File: config.mk
export PLATFORM = ihp-sg13g2
export DESIGN_NAME = mem_wb_stage
export DESIGN_NICKNAME = d
export VERILOG_FILES = /design/src/rtl/pipe_pkg.sv /design/src/rtl/pipe_skid_buf.sv /design/src/rtl/mem_wb_stage.sv
export SDC_FILE = /design/constraint.sdc
export NUM_CORES = 1
export LEC_CHECK = 0
export BUFFER_PORTS_ARGS = -buffer_cell sg13g2_buf_2
export CORE_MARGIN = 24
export CORE_UTILIZATION = 35
export DETAILED_ROUTE_END_ITERATION = 10
export PLACE_DENSITY = 0.51
export SKIP_CTS_REPAIR_TIMING = 1
export SLEW_MARGIN = 10
export SYNTH_ARGS = -nofsm -noshare
export SYNTH_HDL_FRONTEND = slang
export SYNTH_SLANG_ARGS = --single-unit
File: constraint.sdc
create_clock -name clk -period 1.1 [get_ports clk]
set_input_delay 0.055 -clock clk [delete_from_list [all_inputs] [get_ports clk]]
set_output_delay 0.055 -clock clk [all_outputs]
set_load 0.005 [all_outputs]
File: src/rtl/pipe_pkg.sv
// Shared pipeline types for the MEM/WB slice.
//  wb_payload_t : write-back payload at the default widths (32-bit data, 5-bit index).
//  REG_ZERO     : index of the hard-wired zero register.
package pipe_pkg;
    localparam int DATA_W_DFLT     = 32;
    localparam int REG_ADDR_W_DFLT = 5;

    typedef struct packed {
        logic                       reg_write;
        logic                       mem_to_reg;
        logic [DATA_W_DFLT-1:0]     alu_result;
        logic [DATA_W_DFLT-1:0]     read_data;
        logic [REG_ADDR_W_DFLT-1:0] write_reg;
    } wb_payload_t;

    localparam logic [REG_ADDR_W_DFLT-1:0] REG_ZERO = '0;
endpackage

File: src/rtl/pipe_skid_buf.sv
// Generic 2-entry valid/ready skid buffer over a W-bit payload vector.
// The main entry drives the outputs. The skid entry absorbs one transfer
// that arrives while main is stalled.
// Ports:
//  clk, rst (sync, active high), flush (drop everything, ignore input)
//  in_valid/in_ready/in_data    : upstream side; in_ready is registered (= !skid_valid)
//  out_valid/out_ready/out_data : downstream side, driven straight from main registers
module pipe_skid_buf #(
    parameter int W = 8
) (
    input  logic         clk,
    input  logic         rst,
    input  logic         flush,
    input  logic         in_valid,
    output logic         in_ready,
    input  logic [W-1:0] in_data,
    output logic         out_valid,
    input  logic         out_ready,
    output logic [W-1:0] out_data
);
    logic         main_valid, skid_valid;
    logic [W-1:0] main_data, skid_data;
    logic         accept, consume;

    assign in_ready  = !skid_valid;
    assign out_valid = main_valid;
    assign out_data  = main_data;
    assign accept    = in_valid && in_ready && !flush;
    assign consume   = main_valid && out_ready;

    // Payload registers load only together with their valid bit. This keeps
    // held data stable under backpressure.
    always_ff @(posedge clk) begin
        if (rst) begin
            main_valid <= 1'b0;
            skid_valid <= 1'b0;
            main_data  <= '0;
            skid_data  <= '0;
        end else if (flush) begin
            main_valid <= 1'b0;
            skid_valid <= 1'b0;
        end else if (!main_valid || consume) begin
            if (skid_valid) begin
                main_valid <= 1'b1;
                main_data  <= skid_data;
                // in_ready is low whenever skid is valid, so accept is
                // always 0 here. The branch is kept for generality.
                if (accept) begin
                    skid_valid <= 1'b1;
                    skid_data  <= in_data;
                end else begin
                    skid_valid <= 1'b0;
                end
            end else if (accept) begin
                main_valid <= 1'b1;
                main_data  <= in_data;
            end else begin
                main_valid <= 1'b0;
            end
        end else if (accept) begin
            skid_valid <= 1'b1;
            skid_data  <= in_data;
        end
    end
endmodule

File: src/rtl/mem_wb_stage.sv
// MEM/WB pipeline stage with a valid/ready handshake, a 2-entry skid buffer
// and flush-to-bubble. It also contains the write-back data mux and the
// register-file write enable.
// Ports:
//  clk, rst (sync, active high), flush
//  in_valid/in_ready + reg_write_i, mem_to_reg_i, alu_result_i, read_data_i, write_reg_i
//  out_valid/out_ready + reg_write_o, write_reg_o, wb_data_o, rf_we_o
// wb_data_o and rf_we_o are decoded from the registered main entry. The only
// combinational input path is out_ready -> rf_we_o.
module mem_wb_stage
    import pipe_pkg::*;
#(
    parameter int DATA_W      = 32,
    parameter int REG_ADDR_W  = 5,
    parameter int ZERO_REG_RO = 1
) (
    input  logic                  clk,
    input  logic                  rst,
    input  logic                  flush,
    input  logic                  in_valid,
    output logic                  in_ready,
    input  logic                  reg_write_i,
    input  logic                  mem_to_reg_i,
    input  logic [DATA_W-1:0]     alu_result_i,
    input  logic [DATA_W-1:0]     read_data_i,
    input  logic [REG_ADDR_W-1:0] write_reg_i,
    output logic                  out_valid,
    input  logic                  out_ready,
    output logic                  reg_write_o,
    output logic [REG_ADDR_W-1:0] write_reg_o,
    output logic [DATA_W-1:0]     wb_data_o,
    output logic                  rf_we_o
);
    // Same layout as wb_payload_t, but sized by this instance's parameters.
    typedef struct packed {
        logic                  reg_write;
        logic                  mem_to_reg;
        logic [DATA_W-1:0]     alu_result;
        logic [DATA_W-1:0]     read_data;
        logic [REG_ADDR_W-1:0] write_reg;
    } payload_t;

    payload_t in_pl, main_pl;
    logic     wr_is_zero;

    assign in_pl = '{reg_write:  reg_write_i,
                     mem_to_reg: mem_to_reg_i,
                     alu_result: alu_result_i,
                     read_data:  read_data_i,
                     write_reg:  write_reg_i};

    pipe_skid_buf #(.W($bits(payload_t))) u_skid (
        .clk       (clk),
        .rst       (rst),
        .flush     (flush),
        .in_valid  (in_valid),
        .in_ready  (in_ready),
        .in_data   (in_pl),
        .out_valid (out_valid),
        .out_ready (out_ready),
        .out_data  (main_pl)
    );

    assign reg_write_o = main_pl.reg_write;
    assign write_reg_o = main_pl.write_reg;
    assign wb_data_o   = main_pl.mem_to_reg ? main_pl.read_data : main_pl.alu_result;

    // flush does not gate rf_we_o. A write consumed in the flush cycle
    // still completes.
    assign wr_is_zero  = (main_pl.write_reg == REG_ADDR_W'(REG_ZERO));
    assign rf_we_o     = out_valid && out_ready && main_pl.reg_write &&
                         !((ZERO_REG_RO != 0) && wr_is_zero);
endmodule

==> summary.md, run 1 <==
| Metric | Value |
|---|---|
| Pin count of the biggest net entering global routing | 17 |
| Clk buf depth | 3 |
| CP Capture Type | primary output |
| Die Wd | 256 µm |
| CP Launch Type | flop |
| Port Buffers | 116 |
| Distinct cells, synth | 22 |
| F_max | 920 MHz |
| Synth Register Bits | 144 |
| Clk sinks | roughly 140 |
| Hold crit path type | input port to flop |
| CP Class | flop to primary output |
| Initial Utilization | a little over a third |
| Hold Path Depth | 4 |
| Rel. slew slack | approximately nine tenths |
| Setup violators final | 0 |
| Crit path required time | ~1000 ps |
| Mapped Area | roughly 15,000 µm² |
| Share of post-route cells with drive strength above 1 | approximately 18% |
| Status | finished with violations |
| Post-route cell area | 20,500 µm² |
| Post-Route WL | roughly 29,000 µm |
| Post-synthesis sequential area ratio | between 40% and 50% |
| Number of global-route vias before repair | 6,654 |
| Worst IR Drop VDD | 14,600 µV |
| Worst Clk Skew | slightly below 4 ps |
| Unrepaired setup endpoints after global routing | yes |
| GRT overflow | 0 |
| Clock transition at the registers of the reported paths | ~30 ps |
| XOR/XNOR Fraction of Synth Area | 0% |
| DR WL/cell | 22.5 µm |
| Ant diodes | 0 |
| RD Place Congestion | 0.503 |
| Ports | 117 |
| DP Worst Slack | -47.5 ps |
| Area Growth Syn to Fin | 34.9% |
| PnR Total Power | 14,800 µW |
| Final Hold Vio Count | 0 |
| Drt pass-1 iters | 4 |
| Clk root buf | buf_8 |
| Max-fanout violation count | 1 |
| Detail Placement HPWL | 21,500 µm |
| DRT iter0 DRCs | about 210 |
| Tap Cells | 0 |
| Initial antenna violation count | 0 |
| Die H | 256 µm |
| Top cells by area, synth | dfrbpq_1 46%, mux2_1 21%, nor2b_1 13% |
| DR vias/cell | 4.93 |
| Proportion of synthesized area in mux cells | a little over a fifth |
| DRC errors left | 0 |
| Maximum fanout along the worst path | 7 |
| Max-cap viol count | 0 |
| Share of the synthesized area in the top cell type | 46.5% |
| Nets | 1,346 |
| Synth Warn # | 1 |
| Vias | 6,328 |
| Syn_area_per_cell | 18.3 µm² |
| CTS tree | built |
| Ratio of final minimum period to clock period | between 90 and 100% |
| Placement-stage cell area | 17,400 µm² |
| Global-route wire length before repair | 43,600 µm |
| Main combinational cell family by area after synthesis | simple AND/OR/NAND/NOR gates |
| PD cells | approximately 720 nW/µm² |
| Violated checks | fanout limit |
| Simple-Gate Fraction of Synth Area | 21.0% |
| Slew Limit Fails | 0 |
| Die area | approximately 66,000 µm² |
| Clock latency on the worst-skew pair | 370 ps |
| CP Data Arrival Time | 1030 ps |
| Core ar. | 42,400 µm² |
| Fin crit period | 1090 ps |
| Leak | 1.51 µW |
| Post-route ant nets | 0 |
| Total CTS buffers | 49 |
| CTS H-tree lvls | 5 |
| Post-route worst setup slack | 13.3 ps |
| Post-synthesis compound-gate area fraction | 4.36% |
| Total Routing Usage GR | 5.76% |
| Cell count after synthesis | 832 |
| Setup TNS | 0 ps |
| Worst Tran Pin Value | 231 ps |
| Rows | 54 |
| Cell taking the most area after synthesis | dfrbpq_1 |
| Fin Hold WS | 51.6 ps |
| Reg2reg path depth | 6 |
## state kept, by name, summed over array words and instances (netlist names)
register / count
u_skid.out_data: 71
u_skid.out_valid: 1
u_skid.skid_data: 71
u_skid.skid_valid: 1
## kinds of logic after synthesis
logic type	Yosys count
AOI/OAI and AO/OA	73
other	1
muxes	174
buffers and inverters	76
and+or+nand+nor	364
DFF	144
## metal layers
| layer | up-vias | track usage [%] | routed length [µm] |
|---|---|---|---|
| Metal5 | - | 0 | 0 |
| Metal4 | 0 | 0 | 66 |
| Metal3 | 14 | 10.2 | 13700 |
| Metal2 | 2715 | 13.1 | 15100 |
| Metal1 | 3599 | - | - |
## metrics by stage
step           util (%)  std cells
2_1_floorplan         -        975
3_3_place_gp       41.1       1133
3_5_place_dp       41.1       1135
4_1_cts            44.9       1200
5_1_grt            48.3       1284
6_report           48.3       1284
## cells in the final DEF (no fill, tap or decap), types with 3 or more instances in the layout
| cell type | synthesis | final |
|---|---|---|
| nor2b_1 | 212 | 212 |
| mux2_1 | 173 | 173 |
| tiehi | 1 | 144 |
| dfrbpq_1 | 144 | 141 |
| buf_2 | 19 | 136 |
| dlygate4sd3_1 | 0 | 74 |
| a21oi_1 | 73 | 73 |
| nand2_1 | 71 | 71 |
| nand2b_1 | 71 | 71 |
| buf_1 | 26 | 69 |
| buf_8 | 12 | 57 |
| inv_1 | 3 | 19 |
| buf_16 | 7 | 17 |
| buf_4 | 9 | 13 |
| dfrbpq_2 | 0 | 3 |
## synth_stat cells
| cell type | n |
|---|---|
| nor2b_1 | 212 |
| mux2_1 | 173 |
| dfrbpq_1 | 144 |
| a21oi_1 | 73 |
| nand2_1 | 71 |
| nand2b_1 | 71 |
| buf_1 | 26 |
| buf_2 | 19 |
| buf_8 | 12 |
| buf_4 | 9 |
| buf_16 | 7 |
| inv_1 | 3 |
| nor2_1 | 2 |
| or2_1 | 2 |
| mux2_2 | 1 |
| nand2b_2 | 1 |
| nand3_1 | 1 |
| nand3b_1 | 1 |
| nor3_1 | 1 |
| nor4_1 | 1 |
| nor4_2 | 1 |
| tiehi | 1 |
## final timing paths
path / endpoint / startpoint / slack (ps)
hold reg to reg: u_skid.skid_data[39] / u_skid.skid_data[39] / 380
setup reg to reg: u_skid.skid_data[55] / u_skid.out_valid / 70
setup / recovery: wb_data_o[24] / u_skid.out_data[69] / 10
hold / removal: u_skid.skid_data[32] / rst / 50
## power by group
group / internal [µW] / switching [µW] / total (µW)
Combinational: 690 / 444 / 1130
Clock: 4350 / 1930 / 6280
Sequential: 7290 / 51.4 / 7340
## final cells by class
class,count,area (µm²)
tie cells,144,1050
multi-input cells,611,7030
inverters,3,16.3
fillers,2499,21900
clock buffers,49,1500
clock inverters,16,87.1
repair buffers,317,3740
flip-flops and latches,144,7060
## worst max-delay path: stages (launching register included)
cell and delay, ps:
dfrbpq_2 220, buf_4 160, mux2_1 200, buf_2 90
Power figures use the tool's default switching activity.
==> run 2, diff against run 1 <==
- CORE_ASPECT_RATIO: default -> 1.75
- REMOVE_ABC_BUFFERS: default -> 1
==> run 2 against run 1 <==
Net effect:
- the run still ends with fanout limit unresolved
- critical path depth grew 1
- global-route usage fell by 0.081 points
- core utilization increased by 0.16 points
- worst hold slack improved by 100 ps
- wire length shrank 2.6%
- register-to-register slack worse by 30 ps
- count of clock-buffer cells in the layout unchanged
- critical path type unchanged
- clock skew increased by 2.9 ps
==> summary.md, run 2 (synthesized netlist as in run 1, its figures left out) <==
| Metric | Value |
|---|---|
| DRT iter0 DRCs | 259 |
| Reg2reg path depth | 6 |
| Critical path's slowest cell | dfrbpq_2 |
| Violated checks | fanout limit |
| DP Cell Count | around 1,100 |
| Drt pass-1 iters | 4 |
| Pin count of the biggest net entering global routing | 17 |
| Hold Path End | u_skid.out_data[39] |
| Most frequent cells in the layout | 212 x nor2b_1, 171 x mux2_1, 144 x tiehi |
| CTS tree | built |
| Commonest non-fill, non-tap cell in the layout | nor2b_1 |
| Post-Route WL | 28,100 µm |
| Fin crit period | 1090 ps |
| Fin Hold WS | 154 ps |
| Die area | about 66,000 µm² |
| Ports | 117 |
| Rows | around 70 |
| Post-route ant nets | 0 |
| Metal2 Resource Use GR | between 10% and 20% |
| Worst Tran Pin Value | ~180 ps |
| Final Hold Vio Count | 0 |
| Port Buffers | about 120 |
| Die H | 324 µm |
| Clk sinks | 144 |
| CP Capture Type | primary output |
| Clock latency on the worst-skew pair | 370 ps |
| Worst Clk Skew | 6.82 ps |
| Ratio of final minimum period to clock period | 99.1% |
| Unrepaired setup endpoints after global routing | yes |
| Clock transition at the registers of the reported paths | 30 ps |
| Worst IR Drop VDD | ~8000 µV |
| Rel. slew slack | roughly 93% |
| Clk root buf | buf_8 |
| GRT overflow | 0 |
| Critical-path cell list | buf_8 > buf_1 > mux2_1 > buf_2 |
| Ant diodes | 0 |
| Worst path max stage delay | 230 ps |
| Vias | 6,284 |
| Max-cap viol count | 0 |
| RD Place Congestion | roughly 0.49 |
| DRC errors left | 0 |
| Status | finished with violations |
| RR Startpoint | u_skid.skid_valid |
| Detail Placement HPWL | between 20,000 and 25,000 µm |
| Total CTS buffers | 49 |
| Global-route wire length before repair | 42,600 µm |
| Maximum fanout along the worst path | 6 |
| R2R Path End | u_skid.skid_data[28] |
| Slew Limit Fails | 0 |
| Crit path required time | 1040 ps |
| Reg2Reg Setup Slack | 40 ps |
| Clk buf depth | 3 |
| Number of global-route vias before repair | 6,585 |
| Layout Cells excl Fill | 1,283 |
| DR vias/cell | 4.90 |
| DP Worst Slack | -3.40 ps |
| Initial Utilization | 35.4% |
| Max-fanout violation count | 1 |
| CP Data Arrival Time | 1040 ps |
| Die Wd | just over 200 µm |
| Post-route worst setup slack | 9.66 ps |
| Hold crit path type | input port to flop |
| Metal3 Use GR | 8.93% |
| HP Start | rst |
| CP Class | flop to primary output |
| PD cells | ~700 nW/µm² |
| CTS H-tree lvls | 5 |
| Leak | between 1.5 and 2 µW |
| Total Routing Usage GR | 5.68% |
| Setup violators final | 0 |
| DR WL/cell | between 20 and 25 µm |
| PnR Total Power | between 10,000 and 15,000 µW |
| F_max | 917 MHz |
| Hold Path Depth | 4 |
| Nets | 1,345 |
| Core ar. | roughly 43,000 µm² |
| Metal4 Usage GRT | 0% |
| GRT Max-Usage Layer | Metal2 |
| Initial antenna violation count | 0 |
| Tap Cells | 0 |
| CP Launch Type | flop |
| Share of post-route cells with drive strength above 1 | a little under a fifth |
| Area Growth Syn to Fin | 36.7% |
[run 2: cell count changes in the layout (fill, tap and decap cells not counted), sizes merged]
cell | previous run | this run
buf | 292 | 291
[run 2: worst max-delay path by stage]
stage	depth (start not counted)	from	slack, ps	endpoint
2_1_floorplan	3	u_skid.skid_valid	-3140	u_skid.out_data[0]
3_3_place_gp	5	u_skid.skid_valid	50	u_skid.out_data[61]
3_5_place_dp	5	u_skid.skid_valid	-3	u_skid.out_data[4]
4_1_cts	4	u_skid.out_data[69]	-220	wb_data_o[24]
5_1_grt	4	u_skid.out_data[69]	-100	wb_data_o[14]
6_report	4	u_skid.out_data[69]	10	wb_data_o[23]
[run 2: critical path, delay by kind of cell (launching register included)]
kind	cells	cell delay (ps)
multiplexers	1	170
flip-flops	1	230
buffers and inverters	3	270
[run 2: per-layer routing]
metal | wire length, µm | share of wire [%]
Metal2 | 15700 | 56
Metal3 | 12100 | 43
Metal4 | 241 | 0.86
Metal5 | 0 | 0
[run 2: cell type report]
cell class / count / area (µm²)
inverters: 3 / 16.3
clock buffers: 49 / 1500
fillers: 2540 / 22100
tie cells: 144 / 1050
clock inverters: 16 / 87.1
flip-flops and latches: 144 / 7060
multi-input cells: 611 / 7020
repair buffers: 316 / 4020
[run 2: power by group]
part / internal [µW] / switching [µW] / total (µW)
sequential: 7290 / 48.5 / 7340
combinational: 721 / 442 / 1160
clock: 4350 / 1920 / 6270
[run 2: per-stage QoR]
stage	setup TNS, ps	cell area [µm²]	util, %
2_1_floorplan	-434600	15100	-
3_3_place_gp	0	17500	40.9
3_5_place_dp	-8.26	17500	40.9
4_1_cts	-3720	19100	44.7
5_1_grt	-2660	20800	48.4
6_report	0	20800	48.4
==> run 3, diff against run 2 <==
- PLACE_DENSITY: 0.51 -> 0.56
==> run 3 against run 2 <==
Net effect:
- the run still ends with fanout limit unresolved
- non-clock buffer count rose by 4
- critical path depth did not move
- combinational power barely moved
- register-to-register slack improved by 20 ps
- fmax rose by 0.46%
- final cell count rose by 0.31%
- first-iteration DRC count fell by 15%
- worst hold slack got worse by 100 ps
- wire length fell by 0.51%
- worst setup slack improved by 4.9 ps
- via count rose by 0.81%
- total power barely moved
- critical endpoint is now wb_data_o[10]
- largest power group unchanged
==> summary.md, run 3 (synthesized netlist as in run 1, its figures left out) <==
| Metric | Value |
|---|---|
| Rows | 72 |
| Leak | roughly 1.5 µW |
| Reg2reg path depth | 6 |
| Die Wd | between 200 and 250 µm |
| Setup violators final | 0 |
| Port Buffers | 116 |
| CTS tree | built |
| Ports | 117 |
| Nets | 1,349 |
| Die H | 324 µm |
| Maximum fanout along the worst path | 8 |
| Die area | 66,500 µm² |
| Crit path launch | u_skid.out_data[69] |
| Worst path top cell family by delay | buffers and inverters |
| CTS H-tree lvls | 5 |
| Pin count of the biggest net entering global routing | 17 |
| Post-route ant nets | 0 |
| RR Startpoint | u_skid.out_valid |
| Initial Utilization | 35.4% |
| Crit path required time | ~1000 ps |
| CP Data Arrival Time | around 1000 ps |
| Fin crit period | 1090 ps |
| Share of post-route cells with drive strength above 1 | 18.2% |
| GRT overflow | 0 |
| Ant diodes | 0 |
| Clk sinks | 144 |
| Fillcell total | between 2,000 and 3,000 |
| Status | finished with violations |
| Hold crit path type | input port to flop |
| Global-route wire length before repair | 43,300 µm |
| Core ar. | approximately 43,000 µm² |
| Total CTS buffers | 49 |
| Worst IR Drop VDD | 42,700 µV |
| CP Class | flop to primary output |
| PnR Total Power | between 10,000 and 15,000 µW |
| Worst path max stage delay | around 200 ps |
| Metal3 wire len | 11,900 µm |
| HP Start | rst |
| WL Metal4 | 31 µm |
| DR WL/cell | 21.7 µm |
| Drt pass-1 iters | 4 |
| Detail Placement HPWL | 21,400 µm |
| Metal2 Wirelength | 16,000 µm |
| Reg2Reg Setup Slack | 60 ps |
| RD Place Congestion | 0.499 |
| Tap Cells | 0 |
| Hold Path End | u_skid.out_data[51] |
| Max-cap viol count | 0 |
| DR vias/cell | 4.92 |
| Initial antenna violation count | 0 |
| PD cells | 713 nW/µm² |
| Worst Clk Skew | approximately 6 ps |
| Most frequent cells in the layout | 212 x nor2b_1, 172 x mux2_1, 144 x tiehi |
| Rel. slew slack | 92.8% |
| Commonest non-fill, non-tap cell in the layout | nor2b_1 |
| Clk buf depth | 3 |
| Area Growth Syn to Fin | 36.2% |
| Violated checks | fanout limit |
| Hold Path Depth | 4 |
| CP Capture Type | primary output |
| Worst Tran Pin Value | approximately 180 ps |
| Clock latency on the worst-skew pair | 380 ps |
| F_max | 921 MHz |
| Final Hold Vio Count | 0 |
| Unrepaired setup endpoints after global routing | yes |
| Number of global-route vias before repair | 6,638 |
| DRC errors left | 0 |
| DRT iter0 DRCs | ~220 |
| Metal4 Usage GRT | 0% |
| Post-Route WL | 27,900 µm |
| R2R Path End | u_skid.skid_data[18] |
| Max-fanout violation count | 1 |
| Metal2 Resource Use GR | 14.6% |
| GRT Max-Usage Layer | Metal2 |
| Vias | 6,335 |
| Critical path's slowest cell | dfrbpq_2 |
| Clk root buf | buf_8 |
| Metal3 Use GR | 8.93% |
| Setup TNS | 0 ps |
| Slew Limit Fails | 0 |
| Crit path buffers/inverters | 3 |
| Clock transition at the registers of the reported paths | ~20 ps |
| Total Routing Usage GR | 5.73% |
| CP Launch Type | flop |
| Ratio of final minimum period to clock period | a little over nine tenths |
| Critical-path cell list | buf_8 > buf_16 > mux2_2 > buf_2 |
==> run 3: changes by cell type in the layout (fill, tap and decap cells not counted), sizes merged <==
cell | before | now
buf | 291 | 295
==> run 3: cell type report <==
cell class	instances	area [µm²]	area share, %
Sequential cell	144	7060	34.1
Clock inverter	16	87.1	0.421
Inverter	3	16.3	0.0789
Multi-Input combinational cell	611	7020	33.9
Timing Repair Buffer	320	3960	19.1
Clock buffer	49	1500	7.27
Tie cell	144	1050	5.05
==> run 3: routing by layer <==
metal | share of wire, % | vias up
Metal1 | - | 3617
Metal2 | 57 | 2706
Metal3 | 43 | 12
Metal4 | 0.11 | 0
Metal5 | 0 | -
==> run 3: report_power, final <==
group          internal (µW)  switching (µW)
Sequential              7290            45.4
Clock                   4350            1920
Combinational            709             442
Total                  12300            2410
==> run 3: worst min-delay path, stage by stage <==
cell and delay [ps]:
buf_2 80, buf_8 90, nor2b_1 30, mux2_1 120
==> run 3: worst max path at each step <==
stage	to	slack, ps	cells past startpoint
floorplan	u_skid.out_data[0]	-3140	3
global placement	u_skid.out_data[57]	9	5
detailed placement	u_skid.out_data[56]	-200	7
CTS	u_skid.out_data[56]	-200	7
global route	wb_data_o[2]	-90	4
finish	wb_data_o[10]	10	4
==> run 3: per-stage QoR <==
stage	hold slack, ps	setup WS, ps	util, %	instance area, µm²	instances
2_1_floorplan	174	-3140	-	15100	902
3_3_place_gp	282	8.91	40.7	17500	1133
3_5_place_dp	276	-205	40.8	17500	1136
4_1_cts	-115	-200	44.5	19100	1201
5_1_grt	47.1	-92.5	48.3	20700	1287
6_report	53.0	14.6	48.3	20700	1287
